This design was run with a modified .lib file in place of the original IHP SG13G2 PDK's. Gate delays, capacitances and power were changed (see the excerpt below), so these are not the results of the original IHP SG13G2. The PDK's .lef, .gds and wire RC files are unchanged.

**config.mk**
```make
export PLATFORM = ihp-sg13g2
export DESIGN_NAME = key_schedule_inv
export DESIGN_NICKNAME = d
export VERILOG_FILES = /design/src/rtl/key_schedule_inv_pkg.sv /design/src/rtl/key_schedule_inv_word_ops.sv /design/src/rtl/rcon.sv /design/src/rtl/sbox.sv /design/src/rtl/key_schedule_inv.sv
export SDC_FILE = /design/constraint.sdc
export NUM_CORES = 2
export LEC_CHECK = 0
export BUFFER_PORTS_ARGS = -buffer_cell sg13g2_buf_2
export CORE_MARGIN = 20
export CORE_UTILIZATION = 40
export CTS_CLUSTER_SIZE = 8
export DETAILED_ROUTE_END_ITERATION = 8
export HOLD_SLACK_MARGIN = 0.06
export LIB_FILES = /design/modified/sg13g2_stdcell_typ_1p20V_25C.lib
export PLACE_DENSITY = 0.67
export SYNTH_ARGS = -nofsm -noshare
export SYNTH_HDL_FRONTEND = slang
export SYNTH_SLANG_ARGS = --single-unit
```
**constraint.sdc**
```tcl
create_clock -name clk -period 2.6 [get_ports clk]
set_input_delay 0.13 -clock clk [delete_from_list [all_inputs] [get_ports clk]]
set_output_delay 0.13 -clock clk [all_outputs]
set_load 0.02 [all_outputs]
```
**src/rtl/key_schedule_inv_pkg.sv**
```systemverilog
// Shared types and constants for the AES-128 inverse key schedule.
package key_schedule_inv_pkg;

  typedef enum logic [1:0] {
    IDLE   = 2'd0,
    EXPAND = 2'd1,
    READY  = 2'd2
  } state_t;

  localparam int NR = 10;

  // rcon(0..10); byte for index i sits at bits [(10-i)*8 +: 8]. Index 0 is unused.
  localparam logic [87:0] RCON_TABLE = 88'h00_01_02_04_08_10_20_40_80_1b_36;

endpackage

```
**src/rtl/key_schedule_inv_word_ops.sv**
```systemverilog
// One round of the AES-128 key recurrence, forward (dir=0) or inverse (dir=1).
// The four S-boxes are shared: forward feeds w3, inverse feeds the recovered w3' = w3^w2.
module key_word_ops
  import key_schedule_inv_pkg::*;
(
  input  logic [127:0] key_in,
  input  logic         dir,
  input  logic [7:0]   rcon_val,
  output logic [127:0] key_out
);

  logic [31:0] w0, w1, w2, w3;
  logic [31:0] sb_in, sb_out, t;
  logic [31:0] f0, f1, f2, f3;

  assign {w0, w1, w2, w3} = key_in;
  assign sb_in = dir ? (w3 ^ w2) : w3;

  for (genvar i = 0; i < 4; i++) begin : g_sbox
    sbox u_sbox (
      .din  (sb_in[8*i +: 8]),
      .dout (sb_out[8*i +: 8])
    );
  end

  // SubWord then RotWord is the same as RotWord then SubWord; rotate the S-box outputs.
  assign t = {sb_out[23:0], sb_out[31:24]} ^ {rcon_val, 24'h0};

  assign f0 = w0 ^ t;
  assign f1 = w1 ^ f0;
  assign f2 = w2 ^ f1;
  assign f3 = w3 ^ f2;

  assign key_out = dir ? {w0 ^ t, w1 ^ w0, w2 ^ w1, w3 ^ w2} : {f0, f1, f2, f3};

endmodule

```
**src/rtl/rcon.sv**
```systemverilog
// Round-constant lookup: rcon(1..10); any other index yields zero.
module rcon
  import key_schedule_inv_pkg::*;
(
  input  logic [3:0] idx,
  output logic [7:0] value
);

  // Table lookup with out-of-range indices forced to zero.
  always_comb begin
    value = 8'h00;
    if (idx >= 4'd1 && idx <= 4'(NR)) begin
      value = RCON_TABLE[(NR - int'(idx)) * 8 +: 8];
    end
  end

endmodule

```
**src/rtl/sbox.sv**
```systemverilog
// AES forward S-box as a constant table. Entry for input b sits at bits [(255-b)*8 +: 8].
module sbox (
  input  logic [7:0] din,
  output logic [7:0] dout
);

  localparam logic [2047:0] SBOX_TABLE = {
    128'h637c777bf26b6fc53001672bfed7ab76,
    128'hca82c97dfa5947f0add4a2af9ca472c0,
    128'hb7fd9326363ff7cc34a5e5f171d83115,
    128'h04c723c31896059a071280e2eb27b275,
    128'h09832c1a1b6e5aa0523bd6b329e32f84,
    128'h53d100ed20fcb15b6acbbe394a4c58cf,
    128'hd0efaafb434d338545f9027f503c9fa8,
    128'h51a3408f929d38f5bcb6da2110fff3d2,
    128'hcd0c13ec5f974417c4a77e3d645d1973,
    128'h60814fdc222a908846eeb814de5e0bdb,
    128'he0323a0a4906245cc2d3ac629195e479,
    128'he7c8376d8dd54ea96c56f4ea657aae08,
    128'hba78252e1ca6b4c6e8dd741f4bbd8b8a,
    128'h703eb5664803f60e613557b986c11d9e,
    128'he1f8981169d98e949b1e87e9ce5528df,
    128'h8ca1890dbfe6426841992d0fb054bb16
  };

  // (255 - din) * 8 is simply {~din, 3'b000}.
  assign dout = SBOX_TABLE[{~din, 3'b000} +: 8];

endmodule

```
**src/rtl/key_schedule_inv.sv**
```systemverilog
// AES-128 decryption-side key schedule: expands to K10, then walks back one round per next.
//
// state  | meaning
// IDLE   | no key loaded, outputs idle
// EXPAND | forward recurrence running, round counts 0 -> 10
// READY  | round_key = K(round); accepts next / rewind / load
module key_schedule_inv
  import key_schedule_inv_pkg::*;
#(
  parameter bit KEEP_LAST = 1'b1
) (
  input  logic         clk,
  input  logic         rst,
  input  logic         load,
  input  logic [127:0] key,
  input  logic         next,
  input  logic         rewind,
  output logic [127:0] round_key,
  output logic [3:0]   round,
  output logic         valid,
  output logic         busy
);

  state_t       state, state_d;
  logic [127:0] key_d, step_out, k10_q;
  logic [3:0]   round_d, rcon_idx;
  logic [7:0]   rcon_val;
  logic         dir, k10_we;

  assign dir      = (state == READY);
  assign rcon_idx = dir ? round : round + 4'd1;

  rcon u_rcon (
    .idx   (rcon_idx),
    .value (rcon_val)
  );

  key_word_ops u_ops (
    .key_in   (round_key),
    .dir      (dir),
    .rcon_val (rcon_val),
    .key_out  (step_out)
  );

  // Next-state and datapath selection; READY priority is load > rewind > next.
  always_comb begin
    state_d = state;
    key_d   = round_key;
    round_d = round;
    k10_we  = 1'b0;
    case (state)
      IDLE: begin
        if (load) begin
          key_d   = key;
          round_d = 4'd0;
          state_d = EXPAND;
        end
      end
      EXPAND: begin
        key_d   = step_out;
        round_d = round + 4'd1;
        if (round == 4'(NR - 1)) begin
          state_d = READY;
          k10_we  = 1'b1;
        end
      end
      READY: begin
        if (load) begin
          key_d   = key;
          round_d = 4'd0;
          state_d = EXPAND;
        end else if (rewind && KEEP_LAST) begin
          key_d   = k10_q;
          round_d = 4'(NR);
        end else if (next && round != 4'd0) begin
          key_d   = step_out;
          round_d = round - 4'd1;
        end
      end
      default: state_d = IDLE;
    endcase
  end

  // State, key and round registers.
  always_ff @(posedge clk) begin
    if (rst) begin
      state     <= IDLE;
      round_key <= '0;
      round     <= 4'd0;
    end else begin
      state     <= state_d;
      round_key <= key_d;
      round     <= round_d;
    end
  end

  if (KEEP_LAST) begin : g_keep_last
    // K10 copy captured on the last expansion step so rewind costs one cycle.
    always_ff @(posedge clk) begin
      if (rst) begin
        k10_q <= '0;
      end else if (k10_we) begin
        k10_q <= step_out;
      end
    end
  end else begin : g_no_keep_last
    assign k10_q = '0;
  end

  assign valid = (state == READY);
  assign busy  = (state == EXPAND);

endmodule

```
**ihp-sg13g2_excerpts/config.mk**
```make
# From ihp-sg13g2/config.mk (excerpt)
# A value set with ?= is a default, which the design's own settings replace.
export DONT_USE_CELLS += \
sg13g2_lgcp_1 \
sg13g2_sighold \
sg13g2_slgcp_1 \
sg13g2_dfrbp_2
export CORE_MARGIN ?= 17.5
export PLACE_DENSITY ?= 0.65
export MIN_ROUTING_LAYER    ?= Metal2
export MAX_ROUTING_LAYER    ?= Metal5
```
**ihp-sg13g2_excerpts/tech.lef**
```lef
# From ihp-sg13g2/lef/sg13g2_tech.lef (excerpt)
LAYER Metal2
  TYPE ROUTING ;
  DIRECTION VERTICAL ;
  PITCH 0.48 ;
  WIDTH 0.20 ;
END Metal2
LAYER Metal3
  TYPE ROUTING ;
  DIRECTION HORIZONTAL ;
  PITCH 0.42 ;
  WIDTH 0.20 ;
END Metal3
LAYER Metal4
  TYPE ROUTING ;
  DIRECTION VERTICAL ;
  PITCH 0.48 ;
  WIDTH 0.20 ;
END Metal4
LAYER Metal5
  TYPE ROUTING ;
  DIRECTION HORIZONTAL ;
  PITCH 0.42 ;
  WIDTH 0.20 ;
END Metal5
# From ihp-sg13g2/lef/sg13g2_stdcell.lef (excerpt)
SITE CoreSite
  CLASS CORE ;
  SIZE 0.48 BY 3.78 ;
END CoreSite
```
**ihp-sg13g2_excerpts/setRC.tcl**
```tcl
# From ihp-sg13g2/setRC.tcl (excerpt)
# Resistance in kohm and capacitance in pF, per um of wire. Final timing uses extracted values instead.
set_layer_rc -layer Metal2 -resistance 2.53519E-03 -capacitance 1.69121E-04
set_layer_rc -layer Metal3 -resistance 1.54329E-03 -capacitance 1.82832E-04
set_layer_rc -layer Metal4 -resistance 6.31424E-04 -capacitance 1.66454E-04
set_layer_rc -layer Metal5 -resistance 6.84051E-04 -capacitance 8.57431E-05
set_wire_rc -signal -resistance 2.07259E-03 -capacitance 1.73072E-04
set_wire_rc -clock -resistance 2.48603E-03 -capacitance 1.44812E-04
```
**ihp-sg13g2_excerpts/modified/cells.lib**
```liberty
/* modified .lib (not the original values) */
/* An excerpt, not the whole library; the values are the modified ones that the flow read. It holds,
   for a selection of cell families, the type with the most instances after synthesis. It also
   covers part of the worst setup path after synthesis. Some of that path's arcs have their delay
   table, with only the index points near the path's slews and loads. Of an arc's conditions, only
   those that set its delay on the path are kept. The other tables are samples, cut to their first
   index points. Other cells, attributes and tables are omitted. */
/* /design/modified/sg13g2_stdcell_typ_1p20V_25C.lib (modified) */
library (sg13g2_stdcell_typ_1p20V_25C) {
  delay_model : table_lookup;
  capacitive_load_unit (1,pf);
  leakage_power_unit : "1pW";
  time_unit : "1ns";
  voltage_unit : "1V";
  nom_voltage : 1.2;
  power_lut_template (POWER_7x7ds1) {
    variable_1 : input_transition_time;
    variable_2 : total_output_net_capacitance;
  }
  lu_table_template (TIMING_DELAY_7x7ds1) {
    variable_1 : input_net_transition;
    variable_2 : total_output_net_capacitance;
  }
  power_lut_template (passive_POWER_7x1ds1) {
    variable_1 : input_transition_time;
  }
  cell (sg13g2_a21oi_1) {
    area : 9.072;
    cell_leakage_power : 145.386;
    pin (Y) {
      direction : "output";
      function : "!((A1*A2)+B1)";
      max_capacitance : 0.3;
      internal_power () {
        related_pin : "B1";
        rise_power (POWER_7x7ds1) {
          index_1 ("0.0186, 0.0966");
          index_2 ("0.001, 0.0234");
          values ( \
            "0.00328512, 0.00394057", \
            "0.00319805, 0.00357601" \
          );
        }
      }
    }
    pin (A1) {
      direction : "input";
      capacitance : 0.00259197;
    }
    pin (A2) {
      direction : "input";
      capacitance : 0.00262256;
    }
    pin (B1) {
      direction : "input";
      capacitance : 0.00247533;
    }
  }
  cell (sg13g2_a22oi_1) {
    area : 10.8486;
    pin (Y) {
      direction : "output";
      function : "!((A1*A2)+(B1*B2))";
      max_capacitance : 0.3;
      timing () {
        related_pin : "A2";
        timing_sense : negative_unate;
        timing_type : combinational;
        when : "(A1 * B1)";
        cell_fall (TIMING_DELAY_7x7ds1) {
          index_1 ("0.0186, 0.0966");
          index_2 ("0.001, 0.0234");
          values ( \
            "0.0469308, 0.139051", \
            "0.076214, 0.175263" \
          );
        }
      }
    }
    pin (A1) {
      direction : "input";
      capacitance : 0.0026691;
    }
    pin (A2) {
      direction : "input";
      capacitance : 0.00266229;
    }
    pin (B1) {
      direction : "input";
      capacitance : 0.00261257;
    }
    pin (B2) {
      direction : "input";
      capacitance : 0.00259324;
    }
  }
  cell (sg13g2_and2_1) {
    area : 9.072;
    cell_leakage_power : 154.123;
    pin (X) {
      direction : "output";
      function : "(A*B)";
      max_capacitance : 0.3;
      timing () {
        related_pin : "A";
        timing_sense : positive_unate;
        timing_type : combinational;
        cell_rise (TIMING_DELAY_7x7ds1) {
          index_1 ("0.0186, 0.0966");
          index_2 ("0.001, 0.0234");
          values ( \
            "0.0550269, 0.112118", \
            "0.0817444, 0.139643" \
          );
        }
      }
    }
    pin (A) {
      direction : "input";
      capacitance : 0.00226288;
    }
    pin (B) {
      direction : "input";
      capacitance : 0.00225715;
    }
  }
  cell (sg13g2_buf_1) {
    area : 7.2576;
    cell_leakage_power : 71.7061;
    pin (X) {
      direction : "output";
      function : "A";
      max_capacitance : 0.3;
      timing () {
        related_pin : "A";
        timing_sense : positive_unate;
        timing_type : combinational;
        cell_fall (TIMING_DELAY_7x7ds1) {
          index_1 ("0.0186, 0.0966");
          index_2 ("0.001, 0.0234");
          values ( \
            "0.0511174, 0.104654", \
            "0.0829169, 0.137872" \
          );
        }
      }
    }
    pin (A) {
      direction : "input";
      capacitance : 0.00221812;
    }
  }
  cell (sg13g2_dfrbpq_1) {
    area : 48.9888;
    cell_leakage_power : 602.409;
    pin (Q) {
      direction : "output";
      function : "IQ";
      max_capacitance : 0.3;
      timing () {
        related_pin : "CLK";
        timing_sense : non_unate;
        timing_type : rising_edge;
        cell_rise (TIMING_DELAY_7x7ds1) {
          index_1 ("0.0186, 0.0966, 0.174");
          index_2 ("0.001, 0.0234");
          values ( \
            "0.228216, 0.323472", \
            "0.283069, 0.379165", \
            "0.320546, 0.416465" \
          );
        }
      }
    }
    pin (CLK) {
      direction : "input";
      capacitance : 0.00271429;
      internal_power () {
        rise_power (passive_POWER_7x1ds1) {
          index_1 ("0.0186, 0.0966, 0.174");
          values ( \
            "0.0129248, 0.0124728, 0.0125037" \
          );
        }
      }
    }
    pin (D) {
      direction : "input";
      capacitance : 0.00139123;
    }
    pin (RESET_B) {
      direction : "input";
      capacitance : 0.00498493;
    }
    ff (IQ,IQN) {
      clear : "RESET_B'";
      clocked_on : "CLK";
      next_state : "D";
    }
  }
  cell (sg13g2_inv_1) {
    area : 5.4432;
    cell_leakage_power : 50.4026;
    pin (Y) {
      direction : "output";
      function : "!(A)";
      max_capacitance : 0.3;
      timing () {
        related_pin : "A";
        timing_sense : negative_unate;
        timing_type : combinational;
        cell_rise (TIMING_DELAY_7x7ds1) {
          index_1 ("0.0186, 0.0966, 0.174");
          index_2 ("0.001, 0.0234");
          values ( \
            "0.0246776, 0.101876", \
            "0.0478001, 0.152855", \
            "0.0593512, 0.193236" \
          );
        }
      }
    }
    pin (A) {
      direction : "input";
      capacitance : 0.0029248;
    }
  }
  cell (sg13g2_mux2_1) {
    area : 18.144;
    cell_leakage_power : 209.388;
    pin (X) {
      direction : "output";
      function : "(!S*A0)+(S*A1)";
      max_capacitance : 0.3;
      timing () {
        related_pin : "S";
        timing_sense : positive_unate;
        timing_type : combinational;
        when : "(!A0 * A1)";
        cell_fall (TIMING_DELAY_7x7ds1) {
          index_1 ("0.0186, 0.0966");
          index_2 ("0.001, 0.0234");
          values ( \
            "0.150441, 0.242003", \
            "0.192821, 0.2847" \
          );
        }
      }
      timing () {
        related_pin : "S";
        timing_sense : negative_unate;
        timing_type : combinational;
        when : "(A0 * !A1)";
        cell_fall (TIMING_DELAY_7x7ds1) {
          index_1 ("0.0186, 0.0966, 0.174");
          index_2 ("0.001, 0.0234");
          values ( \
            "0.192664, 0.284511", \
            "0.239069, 0.330816", \
            "0.26864, 0.360223" \
          );
        }
      }
    }
    pin (A0) {
      direction : "input";
      capacitance : 0.00261372;
    }
    pin (A1) {
      direction : "input";
      capacitance : 0.00271153;
    }
    pin (S) {
      direction : "input";
      capacitance : 0.00474729;
    }
  }
  cell (sg13g2_nand2_1) {
    area : 7.2576;
    cell_leakage_power : 84.4954;
    pin (Y) {
      direction : "output";
      function : "!(A*B)";
      max_capacitance : 0.3;
    }
    pin (A) {
      direction : "input";
      capacitance : 0.00277049;
    }
    pin (B) {
      direction : "input";
      capacitance : 0.002859;
    }
  }
  cell (sg13g2_nand3b_1) {
    area : 12.7008;
    pin (Y) {
      direction : "output";
      function : "!(!A_N*B*C)";
      max_capacitance : 0.3;
      timing () {
        related_pin : "C";
        timing_sense : negative_unate;
        timing_type : combinational;
        cell_fall (TIMING_DELAY_7x7ds1) {
          index_1 ("0.0186, 0.0966");
          index_2 ("0.001, 0.0234, 0.039");
          values ( \
            "0.0758957, 0.247352, 0.364803", \
            "0.107379, 0.285958, 0.404039" \
          );
        }
      }
    }
    pin (A_N) {
      direction : "input";
      capacitance : 0.00213366;
    }
    pin (B) {
      direction : "input";
      capacitance : 0.00285417;
    }
    pin (C) {
      direction : "input";
      capacitance : 0.00287025;
    }
  }
  cell (sg13g2_nor2_1) {
    area : 7.2576;
    cell_leakage_power : 57.2172;
    pin (Y) {
      direction : "output";
      function : "!(A+B)";
      max_capacitance : 0.3;
      timing () {
        related_pin : "B";
        timing_sense : negative_unate;
        timing_type : combinational;
        cell_fall (TIMING_DELAY_7x7ds1) {
          index_1 ("0.0186, 0.0966, 0.174");
          index_2 ("0.001, 0.0234, 0.039");
          values ( \
            "0.0193061, 0.0648917, 0.0952257", \
            "0.0380129, 0.105407, 0.138328", \
            "0.0479984, 0.135658, 0.174405" \
          );
        }
      }
    }
    pin (A) {
      direction : "input";
      capacitance : 0.00252376;
    }
    pin (B) {
      direction : "input";
      capacitance : 0.00242282;
    }
  }
  cell (sg13g2_o21ai_1) {
    area : 9.072;
    cell_leakage_power : 154.501;
    pin (Y) {
      direction : "output";
      function : "!((A1+A2)*B1)";
      max_capacitance : 0.3;
      timing () {
        related_pin : "A1";
        timing_sense : negative_unate;
        timing_type : combinational;
        cell_fall (TIMING_DELAY_7x7ds1) {
          index_1 ("0.0186, 0.0966, 0.174");
          index_2 ("0.001, 0.0234");
          values ( \
            "0.0597821, 0.182385", \
            "0.0944437, 0.227756", \
            "0.115953, 0.266124" \
          );
        }
      }
      internal_power () {
        related_pin : "B1";
        rise_power (POWER_7x7ds1) {
          index_1 ("0.0186, 0.0966");
          index_2 ("0.001, 0.0234");
          values ( \
            "0.00253743, 0.0033069", \
            "0.00230764, 0.00295326" \
          );
        }
      }
    }
    pin (A1) {
      direction : "input";
      capacitance : 0.00343898;
    }
    pin (A2) {
      direction : "input";
      capacitance : 0.00340741;
    }
    pin (B1) {
      direction : "input";
      capacitance : 0.00327382;
    }
  }
  cell (sg13g2_or2_1) {
    area : 9.072;
    cell_leakage_power : 114.895;
    pin (X) {
      direction : "output";
      function : "(A+B)";
      max_capacitance : 0.3;
      timing () {
        related_pin : "A";
        timing_sense : positive_unate;
        timing_type : combinational;
        cell_fall (TIMING_DELAY_7x7ds1) {
          index_1 ("0.0186, 0.0966");
          index_2 ("0.001, 0.0234");
          values ( \
            "0.134456, 0.228195", \
            "0.177028, 0.271959" \
          );
        }
      }
    }
    pin (A) {
      direction : "input";
      capacitance : 0.00293781;
    }
    pin (B) {
      direction : "input";
      capacitance : 0.00273357;
    }
  }
  cell (sg13g2_tiehi) {
    area : 7.2576;
    cell_leakage_power : 45.8722;
    pin (L_HI) {
      direction : "output";
      function : "1";
    }
  }
  cell (sg13g2_xnor2_1) {
    area : 14.5152;
    cell_leakage_power : 181.133;
    pin (Y) {
      direction : "output";
      function : "!(A^B)";
      max_capacitance : 0.3;
    }
    pin (A) {
      direction : "input";
      capacitance : 0.00455365;
    }
    pin (B) {
      direction : "input";
      capacitance : 0.00412153;
    }
  }
  cell (sg13g2_xor2_1) {
    area : 14.5152;
    pin (X) {
      direction : "output";
      function : "(A^B)";
      max_capacitance : 0.3;
      timing () {
        related_pin : "B";
        timing_sense : positive_unate;
        timing_type : combinational;
        when : "!A";
        cell_rise (TIMING_DELAY_7x7ds1) {
          index_1 ("0.0966, 0.174, 0.3294");
          index_2 ("0.001, 0.0234, 0.039");
          values ( \
            "0.131658, 0.293677, 0.404809", \
            "0.15806, 0.320173, 0.431292", \
            "0.197041, 0.359552, 0.470936" \
          );
        }
      }
      timing () {
        related_pin : "B";
        timing_sense : non_unate;
        timing_type : combinational;
        cell_rise (TIMING_DELAY_7x7ds1) {
          index_1 ("0.0966, 0.174");
          index_2 ("0.001, 0.0234");
          values ( \
            "0.0951182, 0.26697", \
            "0.11379, 0.300628" \
          );
        }
      }
    }
    pin (A) {
      direction : "input";
      capacitance : 0.00465367;
    }
    pin (B) {
      direction : "input";
      capacitance : 0.00415984;
    }
  }
}
```
The following results are with the modified .lib, not the original.
# ---- Yosys cells after proc, flatten, opt, wreduce, memory -nomap -nowiden
# Index checks and enable logic that the tools add are counted.
dict set report op_classes {
  add_sub_neg 3
  magnitude_cmp 2
  n_eq_ne 7
  shift 5
  n_mux 19
  bitwise 12
  reduce_logical 8
}
# op count
set ops {}
lappend ops {{variable part select 2048 x 12 -> 8 bit (first input constant)} 4}
lappend ops {{2-to-1 mux 128 bit} 4}
lappend ops {{one-hot mux 128 bit (3 select lines)} 1}
lappend ops {{bitwise XOR 32 bit} 8}
lappend ops {{2-to-1 mux 96 bit} 1}
lappend ops {{variable part select 88 x 32 -> 8 bit (first input constant)} 1}
lappend ops {{2-to-1 mux 32 bit} 1}
lappend ops {{NOT 8 bit} 4}
lappend ops {{2-to-1 mux 4 bit} 5}
lappend ops {{one-hot mux 4 bit (3 select lines)} 1}
lappend ops {{2-to-1 mux 8 bit} 1}
lappend ops {{subtractor 4 x 4 -> 5 bit (first input constant)} 1}
lappend ops {{adder 4 x 1 -> 4 bit (second input constant)} 1}
lappend ops {{equality test 4 bit (second input constant)} 1}
lappend ops {{>= comparator 4 x 1 -> 1 bit (second input constant)} 1}
lappend ops {{<= comparator 4 bit (second input constant)} 1}
lappend ops {{2-to-1 mux 2 bit} 2}
lappend ops {{!= test 2 x 1 -> 1 bit (second input constant)} 2}
lappend ops {{!= test 4 x 3 -> 1 bit (second input constant)} 1}
lappend ops {{one-hot mux 2 bit (2 select lines)} 1}
lappend ops {{nonzero test 4 bit} 1}
lappend ops {{subtractor 4 x 1 -> 4 bit (second input constant)} 1}
lappend ops {{AND reduction 3 bit} 1}
lappend ops {{nonzero test 3 bit} 1}
lappend ops {{8 further kinds} 10}
dict set report totals {
  ff_bits 262
  inputBits 133
  out_inout_bits 134
  word_cells 60
}

# ---- Logic depth before layout (Yosys ltp)
dict set report depth {
  word_depth 15
  depth_mapped 21
  depth_no_buf 13
}

# ---- Modules after synthesis
# A second synthesis with hierarchy kept.
dict set report unflattened {
  cells_unflattened 4496
  area_unflattened_um2 56332.5
}
# mod instances cells_each area_each_um2 seq_area_each_um2
set by_module_without_submodules {}
lappend by_module_without_submodules {key_schedule_inv 1 1494 24277.3 12835.1}
lappend by_module_without_submodules {{sbox (u_ops.g_sbox[1].u_sbox ...)} 3 629 6644.8 0.0}
lappend by_module_without_submodules {{sbox (u_ops.g_sbox[0].u_sbox)} 1 634 6329.3 0.0}
lappend by_module_without_submodules {key_word_ops 1 462 5599.2 0.0}
lappend by_module_without_submodules {rcon 1 19 192.3 0.0}

# ---- Worst setup path before layout
# No wires, ideal clock.
dict set report synth_path {
  path_kind {reg2reg}
  start {register round_key[51]}
  end {register round_key[27]}
  setup_time_ns 0.179
  t_arrival_ns 2.455
  t_required_ns 2.421
  setup_slack_ns -0.034
  stages_incl_launch_ff 18
  n_path_buf 5
  synth_period_minus_slack_ns 2.634
  cell_sequence {dfrbpq_1 > buf_2 > nand3b_1 > xor2_1 > buf_4 > buf_4 > nor2_1 > buf_1 > a221oi_1 > o21ai_1 > o21ai_1 > a22oi_1 > o21ai_1 > xor2_1 > buf_2 > mux2_1 > mux2_1 > or2_1}
}
dict set report synth_via {
  elab_chain_len 14
}
# item line_no
set synth_rtl {}
lappend synth_rtl {{from (decl)} key_schedule_inv.sv:18} ;# output logic [127:0] round_key,
lappend synth_rtl {{from (signal assigned)} key_schedule_inv.sv:92} ;# round_key <= key_d;
lappend synth_rtl {{bitwise XOR 32 bit *} key_schedule_inv_word_ops.sv:17} ;# assign sb_in = dir ? (w3 ^ w2) : w3;
lappend synth_rtl {{2-to-1 mux 32 bit *} key_schedule_inv_word_ops.sv:17}
lappend synth_rtl {{NOT 8 bit *} sbox.sv:27} ;# assign dout = SBOX_TABLE[{~din, 3'b000} +: 8];
lappend synth_rtl {{variable part select 2048 x 12 -> 8 bit *} sbox.sv:27}
lappend synth_rtl {{bitwise XOR 32 bit *} key_schedule_inv_word_ops.sv:27} ;# assign t = {sb_out[23:0], sb_out[31:24]} ^ {rcon_val, 24'h0};
lappend synth_rtl {{bitwise XOR 32 bit *} key_schedule_inv_word_ops.sv:29} ;# assign f0 = w0 ^ t;
lappend synth_rtl {{bitwise XOR 32 bit *} key_schedule_inv_word_ops.sv:30} ;# assign f1 = w1 ^ f0;
lappend synth_rtl {{bitwise XOR 32 bit *} key_schedule_inv_word_ops.sv:31} ;# assign f2 = w2 ^ f1;
lappend synth_rtl {{bitwise XOR 32 bit *} key_schedule_inv_word_ops.sv:32} ;# assign f3 = w3 ^ f2;
lappend synth_rtl {{2-to-1 mux 96 bit *} key_schedule_inv_word_ops.sv:34} ;# assign key_out = dir ? {w0 ^ t, w1 ^ w0, w2 ^ w1, w3 ^ w2} : {f0, f1, f2, f3};
lappend synth_rtl {{2-to-1 mux 128 bit} key_schedule_inv.sv:75} ;# end else if (next && round != 4'd0) begin
lappend synth_rtl {{2-to-1 mux 128 bit} key_schedule_inv.sv:72} ;# end else if (rewind && KEEP_LAST) begin
lappend synth_rtl {{2-to-1 mux 128 bit} key_schedule_inv.sv:68} ;# if (load) begin
lappend synth_rtl {{one-hot mux 128 bit (3 select lines) *} key_schedule_inv.sv:51} ;# case (state)
# Mark *: on every way between the ends. The rest lies on a longest branch, timed or not. The select of a mux whose other input is x is not followed.
# A chain may end at the register's enable or synchronous reset.

# ---- Worst setup path after layout
dict set report layout_path {
  start {register state[1]}
  end {register round_key[12]}
}
dict set report layout_via {
  elab_chain_len 14
  word_cells_on_any_way 20
  cone_classes {eq/ne (4); shift (1); mux (6); bitwise (6); reduce/logical (3)}
}
# item line_no
set layout_rtl {}
lappend layout_rtl {{from (decl)} key_schedule_inv.sv:24} ;# state_t state, state_d;
lappend layout_rtl {{from (signal assigned)} key_schedule_inv.sv:91} ;# state <= state_d;
lappend layout_rtl {{equality test 2 bit} {key_schedule_inv.sv:30, key_schedule_inv.sv:51}}
lappend layout_rtl {{2-to-1 mux 32 bit} key_schedule_inv_word_ops.sv:17}
lappend layout_rtl {{NOT 8 bit} sbox.sv:27}
lappend layout_rtl {{variable part select 2048 x 12 -> 8 bit} sbox.sv:27}
lappend layout_rtl {{bitwise XOR 32 bit} key_schedule_inv_word_ops.sv:27}
lappend layout_rtl {{bitwise XOR 32 bit} key_schedule_inv_word_ops.sv:29}
lappend layout_rtl {{bitwise XOR 32 bit} key_schedule_inv_word_ops.sv:30}
lappend layout_rtl {{bitwise XOR 32 bit} key_schedule_inv_word_ops.sv:31}
lappend layout_rtl {{bitwise XOR 32 bit} key_schedule_inv_word_ops.sv:32}
lappend layout_rtl {{2-to-1 mux 96 bit} key_schedule_inv_word_ops.sv:34}
lappend layout_rtl {{2-to-1 mux 128 bit} key_schedule_inv.sv:75}
lappend layout_rtl {{2-to-1 mux 128 bit} key_schedule_inv.sv:72}
lappend layout_rtl {{2-to-1 mux 128 bit} key_schedule_inv.sv:68}
lappend layout_rtl {{one-hot mux 128 bit (3 select lines)} key_schedule_inv.sv:51}
# Parallel ways exist; a longest one is shown, timed or not. The select of a mux whose other input is x is not followed.

# ---- The excerpt's cells in the synthesized netlist
# lib_cell count total_area_um2
set synth_cells_by_type {}
lappend synth_cells_by_type {o21ai_1 905 8210.2}
lappend synth_cells_by_type {a21oi_1 584 5298.0}
lappend synth_cells_by_type {nand2_1 569 4129.6}
lappend synth_cells_by_type {nor2_1 530 3846.5}
lappend synth_cells_by_type {buf_1 457 3316.7}
lappend synth_cells_by_type {dfrbpq_1 262 12835.1}
lappend synth_cells_by_type {xnor2_1 240 3483.6}
lappend synth_cells_by_type {a22oi_1 219 2375.8}
lappend synth_cells_by_type {xor2_1 108 1567.6}
lappend synth_cells_by_type {inv_1 107 582.4}
lappend synth_cells_by_type {mux2_1 75 1360.8}
lappend synth_cells_by_type {and2_1 54 489.9}
lappend synth_cells_by_type {nand3b_1 44 558.8}
lappend synth_cells_by_type {or2_1 27 244.9}
lappend synth_cells_by_type {tiehi 1 7.3}
lappend synth_cells_by_type {{types not in the excerpt (22)} 1477 16502.0}
lappend synth_cells_by_type {{all cells} 5659 64809.3}

# ---- Cell delays on the worst setup path before layout
# No wires, ideal clock.
dict set report synth_launch {
  path_kind {reg2reg}
  launch_clock_arrival_ns 0.0000
}
# lib_cell arc edge_in_out input_slew_ns output_load_pF arc_delay_ns t_out_ns
set synth_path_arcs {}
lappend synth_path_arcs {dfrbpq_1 {CLK to Q} {rise to rise} 0.0000 0.0226 0.3068 0.3068}
lappend synth_path_arcs {buf_2 {A to X} {rise to rise} 0.1461 0.0154 0.1278 0.4347}
lappend synth_path_arcs {nand3b_1 {C to Y} {rise to fall} 0.0463 0.0082 0.1430 0.5776}
lappend synth_path_arcs {xor2_1 {B to X} {fall to rise} 0.1200 0.0092 0.1656 0.7433}
lappend synth_path_arcs {buf_4 {A to X} {rise to rise} 0.1325 0.0324 0.1481 0.8914}
lappend synth_path_arcs {buf_4 {A to X} {rise to rise} 0.0515 0.0322 0.1107 1.0020}
lappend synth_path_arcs {nor2_1 {B to Y} {rise to fall} 0.0483 0.0022 0.0293 1.0313}
lappend synth_path_arcs {buf_1 {A to X} {fall to fall} 0.0208 0.0191 0.0953 1.1267}
lappend synth_path_arcs {a221oi_1 {A1 to Y} {fall to rise} 0.0653 0.0035 0.1422 1.2688}
lappend synth_path_arcs {o21ai_1 {A1 to Y} {rise to fall} 0.1117 0.0032 0.1119 1.3808}
lappend synth_path_arcs {o21ai_1 {B1 to Y} {fall to rise} 0.0628 0.0027 0.0599 1.4407}
lappend synth_path_arcs {a22oi_1 {A2 to Y} {rise to fall} 0.0894 0.0032 0.0831 1.5238}
lappend synth_path_arcs {o21ai_1 {B1 to Y} {fall to rise} 0.0572 0.0042 0.0652 1.5890}
lappend synth_path_arcs {xor2_1 {B to X} {rise to rise} 0.1093 0.0026 0.1476 1.7367}
lappend synth_path_arcs {buf_2 {A to X} {rise to rise} 0.0701 0.0289 0.1202 1.8568}
lappend synth_path_arcs {mux2_1 {S to X} {rise to fall} 0.0682 0.0094 0.2566 2.1135}
lappend synth_path_arcs {mux2_1 {S to X} {fall to fall} 0.0740 0.0030 0.1885 2.3020}
lappend synth_path_arcs {or2_1 {A to X} {fall to fall} 0.0494 0.0014 0.1530 2.4550}
dict set report synth_capture {
  t_arrival_ns 2.4550
  t_required_ns 2.4206
  setup_slack_ns -0.0344
}

The following results are with the modified .lib, not the original.
==> impl_results.md <==
- Outcome: finished with violations
- Failing checks: setup timing
- TritonCTS buffer count: 42
- RSZ-0062 raised after global routing: yes
- Vias: 54087
- Core area: 160000 um^2
- Num rows: 105
- CTS tree: built
- Vias per inst: 6.97
- Routing usage on Metal2: 37.4%
- Crit path capture type: flop
- Most frequent cell after synthesis: o21ai_1
- Worst setup margin: -613 ps
- Crit path max fanout: 7
- Yosys warns: 1
- CTS H-tree depth: 3
- Final cell utilization of the core: 55.6%
- Final Hold Fails: 0
- Post-place instance area: 80500 um^2
- CP Cell Sequence: buf_8, buf_16, buf_2, nand3b_1, buf_2, xnor2_1, buf_4, buf_16, buf_2, nand2_2, buf_8, o21ai_1, or4_1, o21ai_1, mux2_1, buf_8, xnor2_1, nand2_2, xnor2_1, o21ai_1
- Initial antenna violation count: 0
- Post-layout min period: 3210 ps
- Yosys top cell by area: dfrbpq_1
- Mean post-synth cell area: 11.5 um^2
- Max-fanout violation count: 0
- Worst-Margin Slew: 653 ps
- Fin cells: 7760
- Area contributors post-synth: dfrbpq_1, o21ai_1, a21oi_1
- Worst Skew: 8.00 ps
- Detailed Routing Iterations Pass 1: 5
- Post-synthesis cell count: 5659
- R2r endpoint: round_key[12]$_SDFFE_PP0P_
- Worst reg2reg setup slack: -610 ps
- Worst rel slew slack: 74.0%
- Dpl cells: 7435
- Critical path's slowest cell: or4_1
- Layer with the highest usage: Metal2
- Ys flop type: dfrbpq_1
- Post-synthesis cell type count: 37
- Aggregate global-route resource usage: 16.7%
- DR WL/cell: 34.4 um
- Setup violation total in the final timing report: 256
- Clk sinks: 262
- Pwr dens: 479 nW/um^2
- Area share of the largest cell type after synthesis: 19.8%
- Initial DRC count: 6257
- Root Driver: buf_16
- Slowest stage delay, CP: 390 ps
- Final WL: 267000 um
- Required @ worst endpoint: 2640 ps
- Tot Pwr: 42500 uW
- R2R Path Start: state[1]$_SDFFE_PP0P_
- Fin nets: 7887
- CP top delay family: buffers and inverters
- Fmax achieved: 0.311 GHz
- Grt Metal3 use: 27.2%
- VDD IR-drop max: 18000 uV
- ANT cells: 0
- Tap cells: 0
- Fin crit share: 124%
- Metal4 usage: 2.85%
- First-pass GRT wire length: 378000 um
- I/O Buffers: 266
- Global route overflow: 0
- Largest net degree at the start of global routing: 9
- Worst hold start: key[29]
- Max clock buf depth: 3
- ANT nets after route: 0
- DRC Markers: 0
- Clk slew on worst S/H paths: 30 ps
- Area of the multi-input gates: 44800 um^2
- Design area: 88800 um^2
- Ports: 267
- Static leakage: 4.08 uW
- Starting density of the core: 40.6%
- Kind of critical path: reg2reg
- Synth Cell Area: 64800 um^2
- Die height: 443 um
- RePlAce Congestion: 0.633
- Max-Cap Viols: 0
- Final-report max-slew violation count: 0
- Area Overhead vs Synth: 36.9%
- DP HPWL: 214000 um
- Die ar.: 196000 um^2
- Clock latency on the worst-skew pair: 270 ps
- Layout cell share with drive strength beyond 1: 17.7%
- Fillers: 9237
- Vias in the first global route: 48988
- Hold Crit Depth: 3
- Worst hold path class: in2reg
- Post-synthesis sequential area ratio: 19.8%
- Die span in x: 443 um
- Synth top cells by count: o21ai_1, a21oi_1, nand2_1
- Setup crit start kind: flop
- CP bufs+invs: 9
- Hold endpoint: round_key[29]$_SDFFE_PP0P_
- R2R cell count: 20
- Storage cell area: 12800 um^2
- Flop and latch count out of synthesis: 262
- DP Worst Slack: -842 ps
- Crit path DAT: 3250 ps
==> registers in the layout, summed over array words and instances, names as in the netlist <==
name and flops:
round_key 128, state 2, k10_q 128, round 4
==> how the worst max path moves through the flow <==
stage	start	endpoint	cells after the start
after floorplan	round_key[58]$_SDFFE_PP0P_	round_key[7]$_SDFFE_PP0P_	16
after global routing	state[0]$_SDFFE_PP0P_	round_key[49]$_SDFFE_PP0P_	25
after global placement	state[1]$_SDFFE_PP0P_	round_key[7]$_SDFFE_PP0P_	19
final	state[1]$_SDFFE_PP0P_	round_key[12]$_SDFFE_PP0P_	20
after detailed placement	state[0]$_SDFFE_PP0P_	round_key[39]$_SDFFE_PP0P_	20
after CTS	state[0]$_SDFFE_PP0P_	round_key[39]$_SDFFE_PP0P_	20
==> cell usage in the layout, fill, tap and decap left out, types with 108 or more instances in the layout <==
master    count
xnor2_1     240
buf_2       680
nor3_1      157
nand3_1     275
buf_8       264
a22oi_1     219
nand2_1     498
o21ai_1     905
a21oi_1     543
xor2_1      108
buf_4       115
a221oi_1    229
dfrbpq_1    258
tiehi       262
buf_1      1527
nor2_1      474
==> tightest hold or removal path, delay by kind of cell <==
family                 cells  cell delay, ps
buffers and inverters      2             120
AO/OA/AOI/OAI              1              60
==> area by class of cell <==
cell class                 instances  share of cell area [%]
inverter                         109                   0.673
sequential                       262                    14.5
tie                              262                    2.14
multi-input combinational       4464                    50.5
clock inverter                     1                 0.00818
timing repair buffer            2613                    29.7
clock buffer                      49                    2.50
==> cell families after synthesis <==
logic type,count (synthesis),share of synthesized area (%)
flops,262,19.8
simple gates,2001,25.9
xor+xnor,348,7.79
compound gates,2039,31.6
mux,76,2.16
buf+inv,932,12.7
other cells,1,0.0112
==> timing repair <==
item,in CTS,in global routing
setup buffers,173,121
gates resized for setup,367,266
hold buffers,0,0
pin swaps,247,270
setup endpoints to repair,256,256
==> routing by layer <==
metal | wire length (um) | vias to the layer above | part of all wire [%]
Metal1 | - | 24073 | -
Metal3 | 119000 | 5118 | 45
Metal4 | 39300 | 321 | 15
Metal2 | 105000 | 24575 | 39
Metal5 | 3620 | - | 1.4
==> stage by stage <==
stage	setup TNS [ps]	hold WS, ps
2_1_floorplan	0	259
3_5_place_dp	-114780	371
6_report	-107790	94.3
4_1_cts	-77370	72.6
5_1_grt	-143660	62.8
3_3_place_gp	-98390	373
==> power by group <==
part,switching (uW),internal [uW],total [uW]
clock,1420,4220,5650
sequential,451,7150,7600
combinational,13100,16200,29300
total,15000,27500,42500
Note: power is estimated with default switching activity, not from simulation.
